===== src/rtl/fir_xifu_pkg.sv =====
// rtl/fir_xifu_pkg.sv - shared types for the FIR XIFU write-back buffer
package fir_xifu_pkg;

  localparam int unsigned FIR_XLEN   = 32;
  localparam int unsigned FIR_NUM_ID = 4;
  localparam int unsigned FIR_ID_W   = $clog2(FIR_NUM_ID);

  typedef enum logic [1:0] {
    INSTR_INVALID = 2'd0,
    XFIRLW        = 2'd1,
    XFIRSW        = 2'd2,
    XFIRDOTP      = 2'd3
  } instr_t;

  typedef struct packed {
    logic [FIR_ID_W-1:0] id;
    instr_t              instr;
    logic [4:0]          rd;
    logic [4:0]          rs1;
    logic [FIR_XLEN-1:0] addr_next;
    logic [FIR_XLEN-1:0] result;
    logic [FIR_XLEN-1:0] rdata;
    logic                mem_done;
  } wb_entry_t;

  typedef struct packed {
    logic [FIR_NUM_ID-1:0] clear;
    logic                  kill;
  } wb_buf_ctrl_t;

endpackage


===== src/rtl/fir_xifu_wb_queue.sv =====
// rtl/fir_xifu_wb_queue.sv - in-order circular buffer of write-back entries
// with ID-associative capture of out-of-order memory results.
module fir_xifu_wb_queue
  import fir_xifu_pkg::*;
#(
  parameter int unsigned DEPTH = 2,
  parameter int unsigned ID_W  = FIR_ID_W,
  parameter int unsigned XLEN  = FIR_XLEN
) (
  input  logic            clk_i,
  input  logic            rst_i,
  input  logic            push_i,
  input  wb_entry_t       push_entry_i,
  input  logic            pop_i,
  input  logic            flush_i,
  input  logic            mem_valid_i,
  input  logic [ID_W-1:0] mem_id_i,
  input  logic [XLEN-1:0] mem_rdata_i,
  output wb_entry_t       head_o,
  output wb_entry_t       entries_o [DEPTH],
  output logic [DEPTH-1:0] valid_o,
  output logic            full_o,
  output logic            empty_o
);

  localparam int unsigned PTR_W = $clog2(DEPTH);
  localparam logic [PTR_W-1:0] PTR_ONE = 1;

  logic [PTR_W-1:0] head_q;
  logic [PTR_W-1:0] tail_q;
  logic [DEPTH-1:0] valid_q;
  wb_entry_t        entry_q [DEPTH];
  wb_entry_t        push_cap;

  // A result strobe racing the push of its own instruction is folded in here.
  always_comb begin
    push_cap = push_entry_i;
    if (mem_valid_i && (mem_id_i == push_entry_i.id)) begin
      push_cap.rdata    = mem_rdata_i;
      push_cap.mem_done = 1'b1;
    end
  end

  always_ff @(posedge clk_i) begin
    if (rst_i || flush_i) begin
      head_q  <= '0;
      tail_q  <= '0;
      valid_q <= '0;
      for (int i = 0; i < DEPTH; i++) begin
        entry_q[i] <= '0;
      end
    end else begin
      for (int i = 0; i < DEPTH; i++) begin
        if (mem_valid_i && valid_q[i] && (entry_q[i].id == mem_id_i)) begin
          entry_q[i].rdata    <= mem_rdata_i;
          entry_q[i].mem_done <= 1'b1;
        end
      end
      if (pop_i) begin
        valid_q[head_q] <= 1'b0;
        head_q          <= head_q + PTR_ONE;
      end
      // Push after pop so a full queue can refill the slot it just freed.
      if (push_i) begin
        entry_q[tail_q] <= push_cap;
        valid_q[tail_q] <= 1'b1;
        tail_q          <= tail_q + PTR_ONE;
      end
    end
  end

  assign head_o    = entry_q[head_q];
  assign entries_o = entry_q;
  assign valid_o   = valid_q;
  assign full_o    = valid_q[tail_q];
  assign empty_o   = ~valid_q[head_q];

endmodule


===== src/rtl/fir_xifu_wb_buf.sv =====
// rtl/fir_xifu_wb_buf.sv - multi-entry write-back stage: retires queued
// instructions in order once committed and complete, and handles kill.
module fir_xifu_wb_buf
  import fir_xifu_pkg::*;
#(
  parameter int unsigned XLEN   = FIR_XLEN,
  parameter int unsigned NUM_ID = FIR_NUM_ID,
  parameter int unsigned DEPTH  = 2,
  localparam int unsigned ID_W  = $clog2(NUM_ID)
) (
  input  logic              clk_i,
  input  logic              rst_i,
  input  logic              ex_valid_i,
  output logic              ex_ready_o,
  input  logic [ID_W-1:0]   ex_id_i,
  input  instr_t            ex_instr_i,
  input  logic [4:0]        ex_rd_i,
  input  logic [4:0]        ex_rs1_i,
  input  logic [XLEN-1:0]   ex_addr_next_i,
  input  logic [XLEN-1:0]   ex_result_i,
  input  logic              mem_result_valid_i,
  input  logic [ID_W-1:0]   mem_result_id_i,
  input  logic [XLEN-1:0]   mem_result_rdata_i,
  input  logic [NUM_ID-1:0] issue_i,
  input  logic [NUM_ID-1:0] commit_i,
  input  logic [NUM_ID-1:0] kill_i,
  output logic [NUM_ID-1:0] clear_o,
  output logic              rf_write_o,
  output logic [4:0]        rf_rd_o,
  output logic [XLEN-1:0]   rf_result_o,
  output logic              result_valid_o,
  input  logic              result_ready_i,
  output logic [ID_W-1:0]   result_id_o,
  output logic [4:0]        result_rd_o,
  output logic [XLEN-1:0]   result_data_o,
  output logic              result_we_o,
  output logic              fwd_we_o,
  output logic [4:0]        fwd_rd_o,
  output logic [XLEN-1:0]   fwd_result_o,
  output logic              kill_o
);

  wb_entry_t        head;
  wb_entry_t        push_entry;
  wb_entry_t        entries [DEPTH];
  logic [DEPTH-1:0] valid;
  logic             full;
  logic             empty;
  logic             push;
  logic             retire;
  logic             kill_hit;
  logic             head_ready;
  wb_buf_ctrl_t     ctrl;

  // Stalling on an uncommitted head needs only commit_i; issue_i is informational.
  logic unused_issue;
  assign unused_issue = ^issue_i;

  always_comb begin
    push_entry           = '0;
    push_entry.id        = ex_id_i;
    push_entry.instr     = ex_instr_i;
    push_entry.rd        = ex_rd_i;
    push_entry.rs1       = ex_rs1_i;
    push_entry.addr_next = ex_addr_next_i;
    push_entry.result    = ex_result_i;
  end

  fir_xifu_wb_queue #(
    .DEPTH (DEPTH),
    .ID_W  (ID_W),
    .XLEN  (XLEN)
  ) u_queue (
    .clk_i        (clk_i),
    .rst_i        (rst_i),
    .push_i       (push),
    .push_entry_i (push_entry),
    .pop_i        (retire),
    .flush_i      (kill_hit),
    .mem_valid_i  (mem_result_valid_i),
    .mem_id_i     (mem_result_id_i),
    .mem_rdata_i  (mem_result_rdata_i),
    .head_o       (head),
    .entries_o    (entries),
    .valid_o      (valid),
    .full_o       (full),
    .empty_o      (empty)
  );

  // Reset suppresses kill and retire so a mid-operation reset emits no clears.
  always_comb begin
    kill_hit = 1'b0;
    for (int i = 0; i < DEPTH; i++) begin
      if (valid[i] && kill_i[entries[i].id]) begin
        kill_hit = 1'b1;
      end
    end
    kill_hit = kill_hit & ~rst_i;
  end

  always_comb begin
    head_ready = 1'b0;
    case (head.instr)
      XFIRLW, XFIRSW: head_ready = commit_i[head.id] & head.mem_done;
      XFIRDOTP:       head_ready = commit_i[head.id];
      default:        head_ready = 1'b0;
    endcase
  end

  assign result_valid_o = ~empty & head_ready & ~kill_hit & ~rst_i;
  assign retire         = result_valid_o & result_ready_i;
  assign ex_ready_o     = ~full | retire;
  assign push           = ex_valid_i & ex_ready_o & (ex_instr_i != INSTR_INVALID) & ~kill_hit;

  always_comb begin
    rf_write_o    = 1'b0;
    rf_rd_o       = '0;
    rf_result_o   = '0;
    result_id_o   = '0;
    result_rd_o   = '0;
    result_data_o = '0;
    result_we_o   = 1'b0;
    if (result_valid_o) begin
      result_id_o = head.id;
      if (head.instr == XFIRLW || head.instr == XFIRSW) begin
        result_we_o   = 1'b1;
        result_rd_o   = head.rs1;
        result_data_o = head.addr_next;
      end
    end
    if (retire) begin
      case (head.instr)
        XFIRLW: begin
          rf_write_o  = 1'b1;
          rf_rd_o     = head.rd;
          rf_result_o = head.rdata;
        end
        XFIRDOTP: begin
          rf_write_o  = 1'b1;
          rf_rd_o     = head.rd;
          rf_result_o = head.result;
        end
        default: ;
      endcase
    end
  end

  assign fwd_we_o     = result_we_o;
  assign fwd_rd_o     = result_rd_o;
  assign fwd_result_o = result_data_o;

  always_comb begin
    ctrl = '0;
    if (kill_hit) begin
      ctrl.kill = 1'b1;
      for (int i = 0; i < DEPTH; i++) begin
        if (valid[i]) begin
          ctrl.clear[entries[i].id] = 1'b1;
        end
      end
    end else if (retire) begin
      ctrl.clear[head.id] = 1'b1;
    end
  end

  assign clear_o = ctrl.clear;
  assign kill_o  = ctrl.kill;

endmodule


===== config.mk =====
export PLATFORM = asap7
export DESIGN_NAME = fir_xifu_wb_buf
export DESIGN_NICKNAME = d
export VERILOG_FILES = /design/src/rtl/fir_xifu_pkg.sv /design/src/rtl/fir_xifu_wb_queue.sv /design/src/rtl/fir_xifu_wb_buf.sv
export SDC_FILE = /design/constraint.sdc
export NUM_CORES = 1
export LEC_CHECK = 0
export BUFFER_PORTS_ARGS = -buffer_cell BUFx2_ASAP7_75t_R
export CAP_MARGIN = 0
export CELL_PAD_IN_SITES_DETAIL_PLACEMENT = 1
export CELL_PAD_IN_SITES_GLOBAL_PLACEMENT = 2
export CORE_MARGIN = 1
export CORE_UTILIZATION = 25
export CORNER = BC
export DETAILED_ROUTE_END_ITERATION = 6
export HOLD_SLACK_MARGIN = 5.0
export MAX_ROUTING_LAYER = M5
export PLACE_DENSITY_LB_ADDON = 0.1
export SETUP_SLACK_MARGIN = 15.0
export SLEW_MARGIN = 20
export SYNTH_ARGS = -nofsm -noshare
export SYNTH_HDL_FRONTEND = slang
export SYNTH_SLANG_ARGS = --single-unit

===== constraint.sdc =====
# times in ps, capacitances in fF
create_clock -name clk_i -period 515 [get_ports clk_i]
set_clock_uncertainty 10 [all_clocks]
set_input_delay 51.5 -clock clk_i [delete_from_list [all_inputs] [get_ports clk_i]]
set_output_delay 51.5 -clock clk_i [all_outputs]
set_load 3 [all_outputs]

==> results.py, run 1 <==
metrics = {
    "status": {
        "status": "finished, final reports clean",
    },
    "global_routing": {
        "globalRouteOverflowTotal": 0,
        "grt_start_max_net_pins": 180,
        "via_count_of_the_first_global_routing_pass": 13900,
        "grtUsageTotal_pct": 10.4,
        "grt_first_pass_wirelength_um": 8620,
    },
    "sta": {
        "final.setup.tns_ps": 0,
        "rsz0062_at_grt": "no",
        "report.final.setup_viol": 0,
        "final-hold-violation-count": 0,
        "finalCriticalPeriod_ps": 480,
        "slew_headroom_pct": 22.8,
        "max_slew.worst_pin.slew_ps": 247,
        "max_freq_mhz": 2080,
        "timing.hold.ws_ps": 8.98,
        "slew_viol_final": 0,
        "layout_worst_path_cycle_share_pct": 93.2,
    },
    "worst_hold_path": {
        "hold_path.class": "input port to flip-flop",
    },
    "placed_design": {
        "hpwl_um": 3590,
        "port_buffers": 247,
        "place.gp.congestion": 0.581,
    },
    "critical_path": {
        "worst-path-max-fanout": 38,
        "critical_path_buf_inv_count": 3,
        "kind_of_end_point_of_the_critical_path": "output pin",
        "path_delay_family": "simple AND/OR/NAND/NOR gates",
        "cp_slowest_stage_delay_ps": 56,
        "crit_slowest_cell": "DFFHQNx2_ASAP7_75t_R",
        "cp_data_required_time_ps": 454,
        "critPathArrivalTime_ps": 418,
        "critical_path_launch_point_type": "flip-flop",
        "crit_type": "flip-flop to output pin",
        "cp_cell_sequence": "BUFx3, AND2x2, AO21x1, MAJx2, OR3x1, OR3x1, NOR2x1, BUFx3, OA211x2, BUFx2",
    },
    "clock_network": {
        "clock_latency_on_the_worst_skew_pair_ps": 67,
        "cts_max_path_buffers": 3,
        "post_cts_resize_count": 0,
        "cts_root_buf": "BUFx8_ASAP7_75t_R",
        "clock-sinks": 226,
        "cts.repair_timing.setup_buffer_count": 0,
        "clock_tree.htree_level_count": 1,
        "cts.reportedPaths.clkPinSlew_ps": 14,
        "cts_tree": "done",
        "numCtsBuffers": 16,
        "postCtsHoldBufs": 49,
    },
    "die": {
        "fp.coreArea_um2": 736,
        "floorplan.die.width_um": 29.3,
        "floorplan.io_pins": 252,
        "floorplan.rows": 100,
        "die_y_um": 29.3,
        "die_area_um2": 859,
        "initial_util_pct": 25.3,
    },
    "synthesis": {
        "syn_inst": 1532,
        "ys_ff_latch": 226,
        "seq_area_frac_synth_pct": 35.4,
        "yosys_warnings": 1,
        "post_synth_num_cell_types": 31,
        "mappedNetlistNets": 1661,
        "postSynthAreaPerCell_um2": 0.122,
        "synth-async-reset-ratio_pct": 0,
        "most_frequently_used_flop_master_after_synthesis": "DFFHQNx1_ASAP7_75t_R",
        "synth.cell_area_um2": 186,
    },
    "route": {
        "drt-initial-drc-count": 373,
        "wirelength_um": 5940,
        "detail_route.first_pass.iterations": 4,
        "num_vias": 14700,
        "route.detailed.wl_per_inst_um": 3.07,
        "vias_per_cell": 7.58,
        "ant_nets": 0,
        "drc_errors": 0,
    },
    "layout": {
        "layout_cell_share_with_drive_strength_beyond_1_pct": 50.6,
        "area.growth.synth_to_final_pct": 13.0,
        "num-fill-cells": 4074,
        "antenna_cells": 0,
        "final_nets": 1806,
    },
    "power_and_ir_drop": {
        "worst_ir_drop_vdd_uv": 4340,
        "power-per-cell-area_nw_per_um2": 10600,
        "power_leakage_nw": 146,
    },
    "run": {
        "timing.max_cap.violations": 0,
    },
}
per-layer routing:
metal  vias up  wire length, um  track usage (%)
M7           -                0                -
M6           0                0                -
M4         161              351             1.79
M1        5620                -                -
M3         589             2750             15.9
M5           0              180             1.59
M2        8323             2660             19.6
cell type report:
| type | instances | area [um^2] | area share [%] |
|---|---|---|---|
| multi-input combinational | 940 | 98.0 | 46.5 |
| inverter | 169 | 7.46 | 3.54 |
| sequential | 226 | 65.9 | 31.3 |
| clock buffer | 26 | 6.33 | 3.00 |
| timing repair buffer | 324 | 25.5 | 12.1 |
| clock inverter | 2 | 0.190 | 0.0900 |
| tap | 251 | 7.32 | 3.47 |
where the power goes:
part | total (mW) | switching, mW | internal, mW
logic | 0.712 | 0.359 | 0.353
registers | 0.909 | 0.0679 | 0.842
clock network | 0.608 | 0.268 | 0.339
stage by stage:
| stage | area (um^2) | instances | util [%] | setup slack, ps | total power [mW] |
|---|---|---|---|---|---|
| CTS | 209 | 1932 | 28.4 | 31.3 | 2.24 |
| global route | 211 | 1938 | 28.6 | 17.5 | 2.31 |
| global placement | 199 | 1854 | 27.0 | 94.3 | 1.62 |
| detailed placement | 199 | 1855 | 27.0 | 105 | 1.62 |
| floorplan | 186 | 1532 | - | 175 | 1.54 |
| finish | 211 | 1938 | 28.6 | 35.3 | 2.23 |
placed cells by master (no fill, tap or decap), drive strengths merged, types with 6 or more instances in the layout:
cell	count
OA21	71
BUF	350
DFFHQN	226
OR2	32
AO221	32
NOR2	69
NAND2	109
OR3	100
OAI21	36
INV	171
AO32	6
AND2	48
OA211	328
AO21	79
registers in the layout, indices dropped and copies added, names as in the netlist:
name and count:
u_queue.entries_o 222, u_queue.head_q 1, u_queue.tail_q 1, u_queue.valid_o 2
Yosys cell counts, types with 2 or more instances:
master | number | area share [%]
NOR3x1_ASAP7_75t_R | 4 | 0.34
AO21x1_ASAP7_75t_R | 79 | 3.7
OAI21x1_ASAP7_75t_R | 36 | 2.3
OA31x2_ASAP7_75t_R | 2 | 0.23
OA33x2_ASAP7_75t_R | 2 | 0.16
NAND2x1_ASAP7_75t_R | 107 | 5.0
AOI21x1_ASAP7_75t_R | 3 | 0.19
OR3x1_ASAP7_75t_R | 100 | 4.7
BUFx6f_ASAP7_75t_R | 10 | 0.78
NOR2x1_ASAP7_75t_R | 69 | 3.2
AO221x1_ASAP7_75t_R | 32 | 2.5
AO32x1_ASAP7_75t_R | 6 | 0.38
OA21x2_ASAP7_75t_R | 71 | 3.9
XNOR2x2_ASAP7_75t_R | 3 | 0.26
DFFHQNx1_ASAP7_75t_R | 226 | 35
AND2x2_ASAP7_75t_R | 47 | 2.2
OR2x2_ASAP7_75t_R | 32 | 1.5
NAND2x2_ASAP7_75t_R | 2 | 0.16
XOR2x2_ASAP7_75t_R | 4 | 0.34
AO22x1_ASAP7_75t_R | 2 | 0.14
AND3x1_ASAP7_75t_R | 4 | 0.19
INVx1_ASAP7_75t_R | 167 | 3.9
AND4x1_ASAP7_75t_R | 4 | 0.22
BUFx2_ASAP7_75t_R | 167 | 6.5
OA211x2_ASAP7_75t_R | 328 | 21
BUFx3_ASAP7_75t_R | 20 | 0.94
cells by family after synthesis:
kind of cell	synth area share, %
and+or+nand+nor	17.6
DFF	35.4
xor gates and xnor gates	0.602
buffers and inverters	12.2
adders and majority gates	0.0704
AOI/OAI and AO/OA	34.1
worst min-delay path, stage by stage:
cell                 delay, ps
BUFx2_ASAP7_75t_R           10
BUFx2_ASAP7_75t_R           13
OA211x2_ASAP7_75t_R         21
final timing paths:
kind / start / end / slack [ps] / depth (start not counted)
max: u_queue.head_q / rf_rd_o[2] / 35 / 10
min: ex_result_i[2] / u_queue.entries_o[35] / 9 / 3
max reg2reg: u_queue.head_q / u_queue.entries_o[184] / 61 / 11
min reg2reg: u_queue.entries_o[178] / u_queue.entries_o[178] / 41 / 2
Power figures use the tool's default switching activity.
==> run 2: changes to the inputs <==
--- a/config.mk
+++ b/config.mk
@@ -11,2 +11,3 @@
 export CELL_PAD_IN_SITES_GLOBAL_PLACEMENT = 2
+export CORE_ASPECT_RATIO = 1.5
 export CORE_MARGIN = 1
==> constraint.sdc (replaced) <==
# times in ps, capacitances in fF
create_clock -name clk_i -period 515 [get_ports clk_i]
set_clock_uncertainty 10 [all_clocks]
set_input_delay 103 -clock clk_i [delete_from_list [all_inputs] [get_ports clk_i]]
set_output_delay 103 -clock clk_i [all_outputs]
set_load 3 [all_outputs]
==> results.py, run 2 (same netlist as run 1, synthesis figures left out) <==
metrics = {
    "layout": {
        "most-common-layout-cells": "328 x OA211x2_ASAP7_75t_R, 249 x BUFx2_ASAP7_75t_R, 225 x DFFHQNx1_ASAP7_75t_R, 167 x INVx1_ASAP7_75t_R, 107 x NAND2x1_ASAP7_75t_R",
        "final_nets": 1767,
        "final_cell_area_um2": 207,
        "layout_commonest_cell": "OA211x2_ASAP7_75t_R",
        "area.growth.synth_to_final_pct": 11.0,
        "num-fill-cells": 3975,
        "antenna_cells": 0,
        "layout_cell_share_with_drive_strength_beyond_1_pct": 49.6,
        "largest_register_ff_count": 222,
    },
    "sta": {
        "finalCriticalPeriod_ps": 476,
        "slew_headroom_pct": 35.7,
        "report.final.setup_viol": 0,
        "final.setup.worst_slack_ps": 38.7,
        "max_slew.worst_pin.slew_ps": 206,
        "final-hold-violation-count": 0,
        "layout_worst_path_cycle_share_pct": 92.5,
        "rsz0062_at_grt": "no",
        "max_freq_mhz": 2100,
        "final.setup.tns_ps": 0,
        "slew_viol_final": 0,
    },
    "critical_path": {
        "critical_path_launch_point_type": "flip-flop",
        "worst-path-max-fanout": 24,
        "reg2reg_to": "u_queue.entries_o[79]",
        "critPathArrivalTime_ps": 363,
        "crit_type": "flip-flop to output pin",
        "kind_of_end_point_of_the_critical_path": "output pin",
        "cp_data_required_time_ps": 402,
        "worstRegToRegCells": 7,
        "rrSetupSlack_ps": 107,
        "r2r_start": "u_queue.valid_o[0]",
    },
    "route": {
        "drc_errors": 0,
        "drt-initial-drc-count": 386,
        "route.detailed.wl_per_inst_um": 3.24,
        "detail_route.first_pass.iterations": 4,
        "wirelength_um": 6130,
        "routed-wl-m3_um": 2920,
        "m4_wirelength_um": 381,
        "vias_per_cell": 7.74,
        "num_vias": 14700,
        "topRoutingLayerUsed": "M5",
        "ant_nets": 0,
        "m2Wirelength_um": 2550,
    },
    "clock_network": {
        "cts_root_buf": "BUFx8_ASAP7_75t_R",
        "clock-sinks": 226,
        "cts.reportedPaths.clkPinSlew_ps": 15,
        "numCtsBuffers": 15,
        "cts_max_path_buffers": 3,
        "clock_tree.htree_level_count": 1,
        "clock_latency_on_the_worst_skew_pair_ps": 66,
        "cts_tree": "done",
    },
    "die": {
        "floorplan.rows": 123,
        "die_area_um2": 861,
        "floorplan.io_pins": 252,
        "initial_util_pct": 25.2,
        "die_y_um": 35.4,
        "fp.coreArea_um2": 739,
        "floorplan.die.width_um": 24.3,
    },
    "worst_hold_path": {
        "hold_end": "u_queue.entries_o[105]",
        "hold_path.class": "flip-flop to flip-flop",
        "worst_hold_path.num_cells": 2,
        "hold_path_startpoint": "u_queue.entries_o[105]",
    },
    "power_and_ir_drop": {
        "total_chip_power_mw": 2.17,
        "power_leakage_nw": 145,
        "power-per-cell-area_nw_per_um2": 10500,
        "worst_ir_drop_vdd_uv": 2480,
    },
    "placed_design": {
        "placed_cell_area_um2": 200,
        "place.gp.congestion": 0.580,
        "hpwl_um": 3940,
        "dp_slack_ps": 59.6,
        "port_buffers": 247,
    },
    "global_routing": {
        "grt_start_max_net_pins": 136,
        "globalRouteOverflowTotal": 0,
        "grtUsageTotal_pct": 10.7,
        "grt_first_pass_wirelength_um": 8680,
        "via_count_of_the_first_global_routing_pass": 13700,
    },
    "run": {
        "timing.max_cap.violations": 0,
    },
    "status": {
        "status": "finished, final reports clean",
    },
}
run 2: changes by cell type in the layout (fill, tap and decap cells not counted), moves of 2 or more:
cell and delta:
BUFx6f_ASAP7_75t_R +3, BUFx3_ASAP7_75t_R +12, AO21x1_ASAP7_75t_R -2, BUFx16f_ASAP7_75t_R -5, AO21x2_ASAP7_75t_R +2, INVx3_ASAP7_75t_R +2, BUFx2_ASAP7_75t_R -53
run 2: what timing repair did:
| action | in CTS | in global routing |
|---|---|---|
| gates resized for setup | 2 | 4 |
| setup buffers | 4 | 3 |
| hold buffers | 0 | 0 |
| endpoints found under the setup margin | 84 | 26 |
run 2: how the worst max path moves through the flow:
stage | depth (start not counted) | startpoint | endpoint
after floorplan | 11 | kill_i[0] | result_data_o[10]
after detailed placement | 10 | kill_i[0] | fwd_result_o[15]
after CTS | 10 | u_queue.head_q | rf_result_o[20]
final | 10 | u_queue.head_q | rf_result_o[24]
after global routing | 10 | u_queue.head_q | rf_result_o[13]
after global placement | 10 | kill_i[2] | fwd_result_o[15]
run 2: layout make-up:
class	count	area [um^2]	area share [%]
multi-input combinational	940	98.1	47.4
sequential	226	65.9	31.9
timing repair buffer	286	22.3	10.8
inverter	169	7.45	3.60
tap	246	7.17	3.47
clock buffer	21	5.22	2.52
clock inverter	5	0.802	0.388
run 2: worst max-delay path, cell delays in order (launching register included):
cell and delay, ps:
DFFHQNx2_ASAP7_75t_R 50, BUFx4f_ASAP7_75t_R 25, AND2x2_ASAP7_75t_R 20, AO21x2_ASAP7_75t_R 25
MAJx2_ASAP7_75t_R 26, OR3x1_ASAP7_75t_R 24, OR3x2_ASAP7_75t_R 32, NOR2x1_ASAP7_75t_R 13
BUFx5_ASAP7_75t_R 26, OA21x2_ASAP7_75t_R 22, BUFx2_ASAP7_75t_R 17
run 2: layer usage:
metal	vias up	GRT usage, %
M2	8334	19.0
M4	120	1.67
M5	0	2.60
M3	663	16.8
M1	5541	-
M6	0	-
M7	-	-
run 2: power breakdown:
part / internal, mW / switching, mW / leakage, nW
Clock: 0.290 / 0.280 / 5.63
Sequential: 0.840 / 0.0672 / 37.0
Combinational: 0.338 / 0.356 / 102
run 2: through the flow:
| step | hold slack [ps] | utilization, % | instances |
|---|---|---|---|
| 6_report | 41.3 | 28.0 | 1893 |
| 5_1_grt | 42.1 | 28.0 | 1893 |
| 4_1_cts | 40.4 | 27.9 | 1889 |
| 3_5_place_dp | 40.9 | 27.0 | 1859 |
| 3_3_place_gp | 40.9 | 27.0 | 1859 |
| 2_1_floorplan | 40.1 | - | 1532 |
==> run 3: changes to the inputs <==
CORE_UTILIZATION = 39   (was 25)
==> results.py, run 3 (same netlist as run 1, synthesis figures left out) <==
metrics = {
    "global_routing": {
        "gr-usage-m2_pct": 23.8,
        "grt_start_max_net_pins": 140,
        "global_route.usage.m3_pct": 21.7,
        "grt_first_pass_wirelength_um": 7500,
        "grt-busiest-layer": "M2",
        "via_count_of_the_first_global_routing_pass": 13800,
        "grtUsageTotal_pct": 13.4,
        "groute.layer.m4.usage_pct": 2.44,
        "globalRouteOverflowTotal": 0,
    },
    "sta": {
        "rsz0062_at_grt": "yes",
        "slew_viol_final": 0,
        "final.setup.worst_slack_ps": 28.2,
        "layout_worst_path_cycle_share_pct": 94.5,
        "max_freq_mhz": 2050,
        "final.setup.tns_ps": 0,
        "final-hold-violation-count": 0,
        "slew_headroom_pct": 32.4,
        "timing.hold.ws_ps": 41.3,
        "finalCriticalPeriod_ps": 487,
        "report.final.setup_viol": 0,
        "max_slew.worst_pin.slew_ps": 216,
    },
    "route": {
        "drt-initial-drc-count": 438,
        "num_vias": 14400,
        "ant_nets": 0,
        "wirelength_um": 5040,
        "detail_route.first_pass.iterations": 4,
        "drc_errors": 0,
        "route.detailed.wl_per_inst_um": 2.75,
        "vias_per_cell": 7.85,
    },
    "power_and_ir_drop": {
        "total_chip_power_mw": 2.12,
        "worst_ir_drop_vdd_uv": 3680,
        "power-per-cell-area_nw_per_um2": 10400,
        "power_leakage_nw": 143,
    },
    "layout": {
        "layout_commonest_cell": "OA211x2_ASAP7_75t_R",
        "largest_register_ff_count": 222,
        "area.growth.synth_to_final_pct": 9.49,
        "register_area_um2": 65.9,
        "final_nets": 1759,
        "layout_cell_share_with_drive_strength_beyond_1_pct": 49.2,
        "antenna_cells": 0,
        "multi_input_area_um2": 98.1,
        "num-fill-cells": 3081,
        "most-common-layout-cells": "328 x OA211x2_ASAP7_75t_R, 249 x BUFx2_ASAP7_75t_R, 225 x DFFHQNx1_ASAP7_75t_R, 167 x INVx1_ASAP7_75t_R, 107 x NAND2x1_ASAP7_75t_R",
    },
    "critical_path": {
        "path_delay_family": "simple AND/OR/NAND/NOR gates",
        "crit_path_end": "rf_result_o[2]",
        "worstRegToRegCells": 11,
        "worst-path-max-fanout": 28,
        "critPathArrivalTime_ps": 374,
        "cp_cell_sequence": "BUFx6f, BUFx4f, AND2x2, AO21x1, MAJx2, OR3x1, OR3x1, NOR2x1, BUFx3, OA21x2, BUFx2",
        "cp_data_required_time_ps": 402,
        "cp_slowest_stage_delay_ps": 48,
        "critical_path_launch_point_type": "flip-flop",
        "rrSetupSlack_ps": 132,
        "kind_of_end_point_of_the_critical_path": "output pin",
        "critical_path_buf_inv_count": 4,
        "crit_slowest_cell": "DFFHQNx2_ASAP7_75t_R",
        "worst_setup_path_startpoint": "u_queue.head_q",
        "r2r_start": "u_queue.head_q",
        "crit_type": "flip-flop to output pin",
        "worst-path-stages": 11,
        "reg2reg_to": "u_queue.entries_o[120]",
        "critical-path-top-cell-by-count": "OR3x1_ASAP7_75t_R",
    },
    "clock_network": {
        "clock_tree.htree_level_count": 1,
        "postCtsHoldBufs": 0,
        "clock-sinks": 226,
        "cts_root_buf": "BUFx8_ASAP7_75t_R",
        "cts_tree": "done",
        "cts_max_path_buffers": 3,
        "numCtsBuffers": 14,
        "clock_latency_on_the_worst_skew_pair_ps": 64,
        "cts.reportedPaths.clkPinSlew_ps": 13,
    },
    "status": {
        "status": "finished, final reports clean",
    },
    "placed_design": {
        "dp_slack_ps": 61.0,
        "place.gp.congestion": 0.619,
        "hpwl_um": 3130,
        "port_buffers": 247,
    },
    "die": {
        "fp.coreArea_um2": 472,
        "floorplan.io_pins": 252,
        "floorplan.die.width_um": 19.9,
        "die_area_um2": 571,
        "floorplan.rows": 98,
        "initial_util_pct": 39.5,
        "die_y_um": 28.8,
    },
    "worst_hold_path": {
        "hold_path.class": "flip-flop to flip-flop",
        "hold_path_startpoint": "u_queue.entries_o[197]",
    },
    "run": {
        "timing.max_cap.violations": 0,
    },
}
[run 3: cell types whose count changed in the layout (fill, tap and decap cells not counted)]
cell	change
OR3x1_ASAP7_75t_R	+1
BUFx3_ASAP7_75t_R	-8
BUFx5_ASAP7_75t_R	-1
OA21x2_ASAP7_75t_R	+1
INVx5_ASAP7_75t_R	-1
INVx8_ASAP7_75t_R	-1
INVx3_ASAP7_75t_R	-1
OR3x2_ASAP7_75t_R	-1
INVx6_ASAP7_75t_R	+1
CKINVDCx14_ASAP7_75t_R	-1
[run 3: worst reg2reg max path: cells and delay by family, from the launching register on]
kind	cells	stage delay, ps
compound gates	4	116
fa+ha+maj	1	22
buf+inv	4	124
flops	1	48
simple gates	2	55
[run 3: how the worst min path moves through the flow]
stage	depth (start not counted)	to	slack (ps)
6_report	2	u_queue.entries_o[197]	41
5_1_grt	2	u_queue.entries_o[182]	42
4_1_cts	2	u_queue.entries_o[191]	42
3_5_place_dp	2	u_queue.entries_o[185]	41
3_3_place_gp	2	u_queue.entries_o[185]	41
2_1_floorplan	2	u_queue.entries_o[101]	40
[run 3: cell type report]
cell class	count	area share, %
tap	196	2.80
sequential	226	32.3
clock inverter	2	0.0929
timing repair buffer	278	10.6
clock buffer	20	2.50
multi-input combinational	941	48.1
inverter	169	3.65
[run 3: power by group]
part	total (mW)	leakage [nW]	switching, mW	internal, mW
registers	0.908	37.0	0.0673	0.841
clock network	0.524	5.15	0.247	0.277
logic	0.684	101	0.347	0.337
[run 3: metal layers]
layer	wire length, um	vias to the layer above
M1	-	5525
M2	2000	8064
M3	2470	692
M4	451	98
M5	116	0
M6	0	0
M7	0	-
[run 3: per-stage QoR]
step	std cells	area [um^2]	util [%]
after global placement	1805	198	42.0
after detailed placement	1806	198	42.0
after global routing	1832	204	43.3
final	1832	204	43.3
after floorplan	1532	186	-
after CTS	1831	204	43.2
[run 3: what timing repair did]
item,CTS,global route
resized for setup,0,4
endpoints found under the hold margin,0,0
cloned,1,0
endpoints found under the setup margin,112,33
pin swaps,0,0
setup buffers,2,0
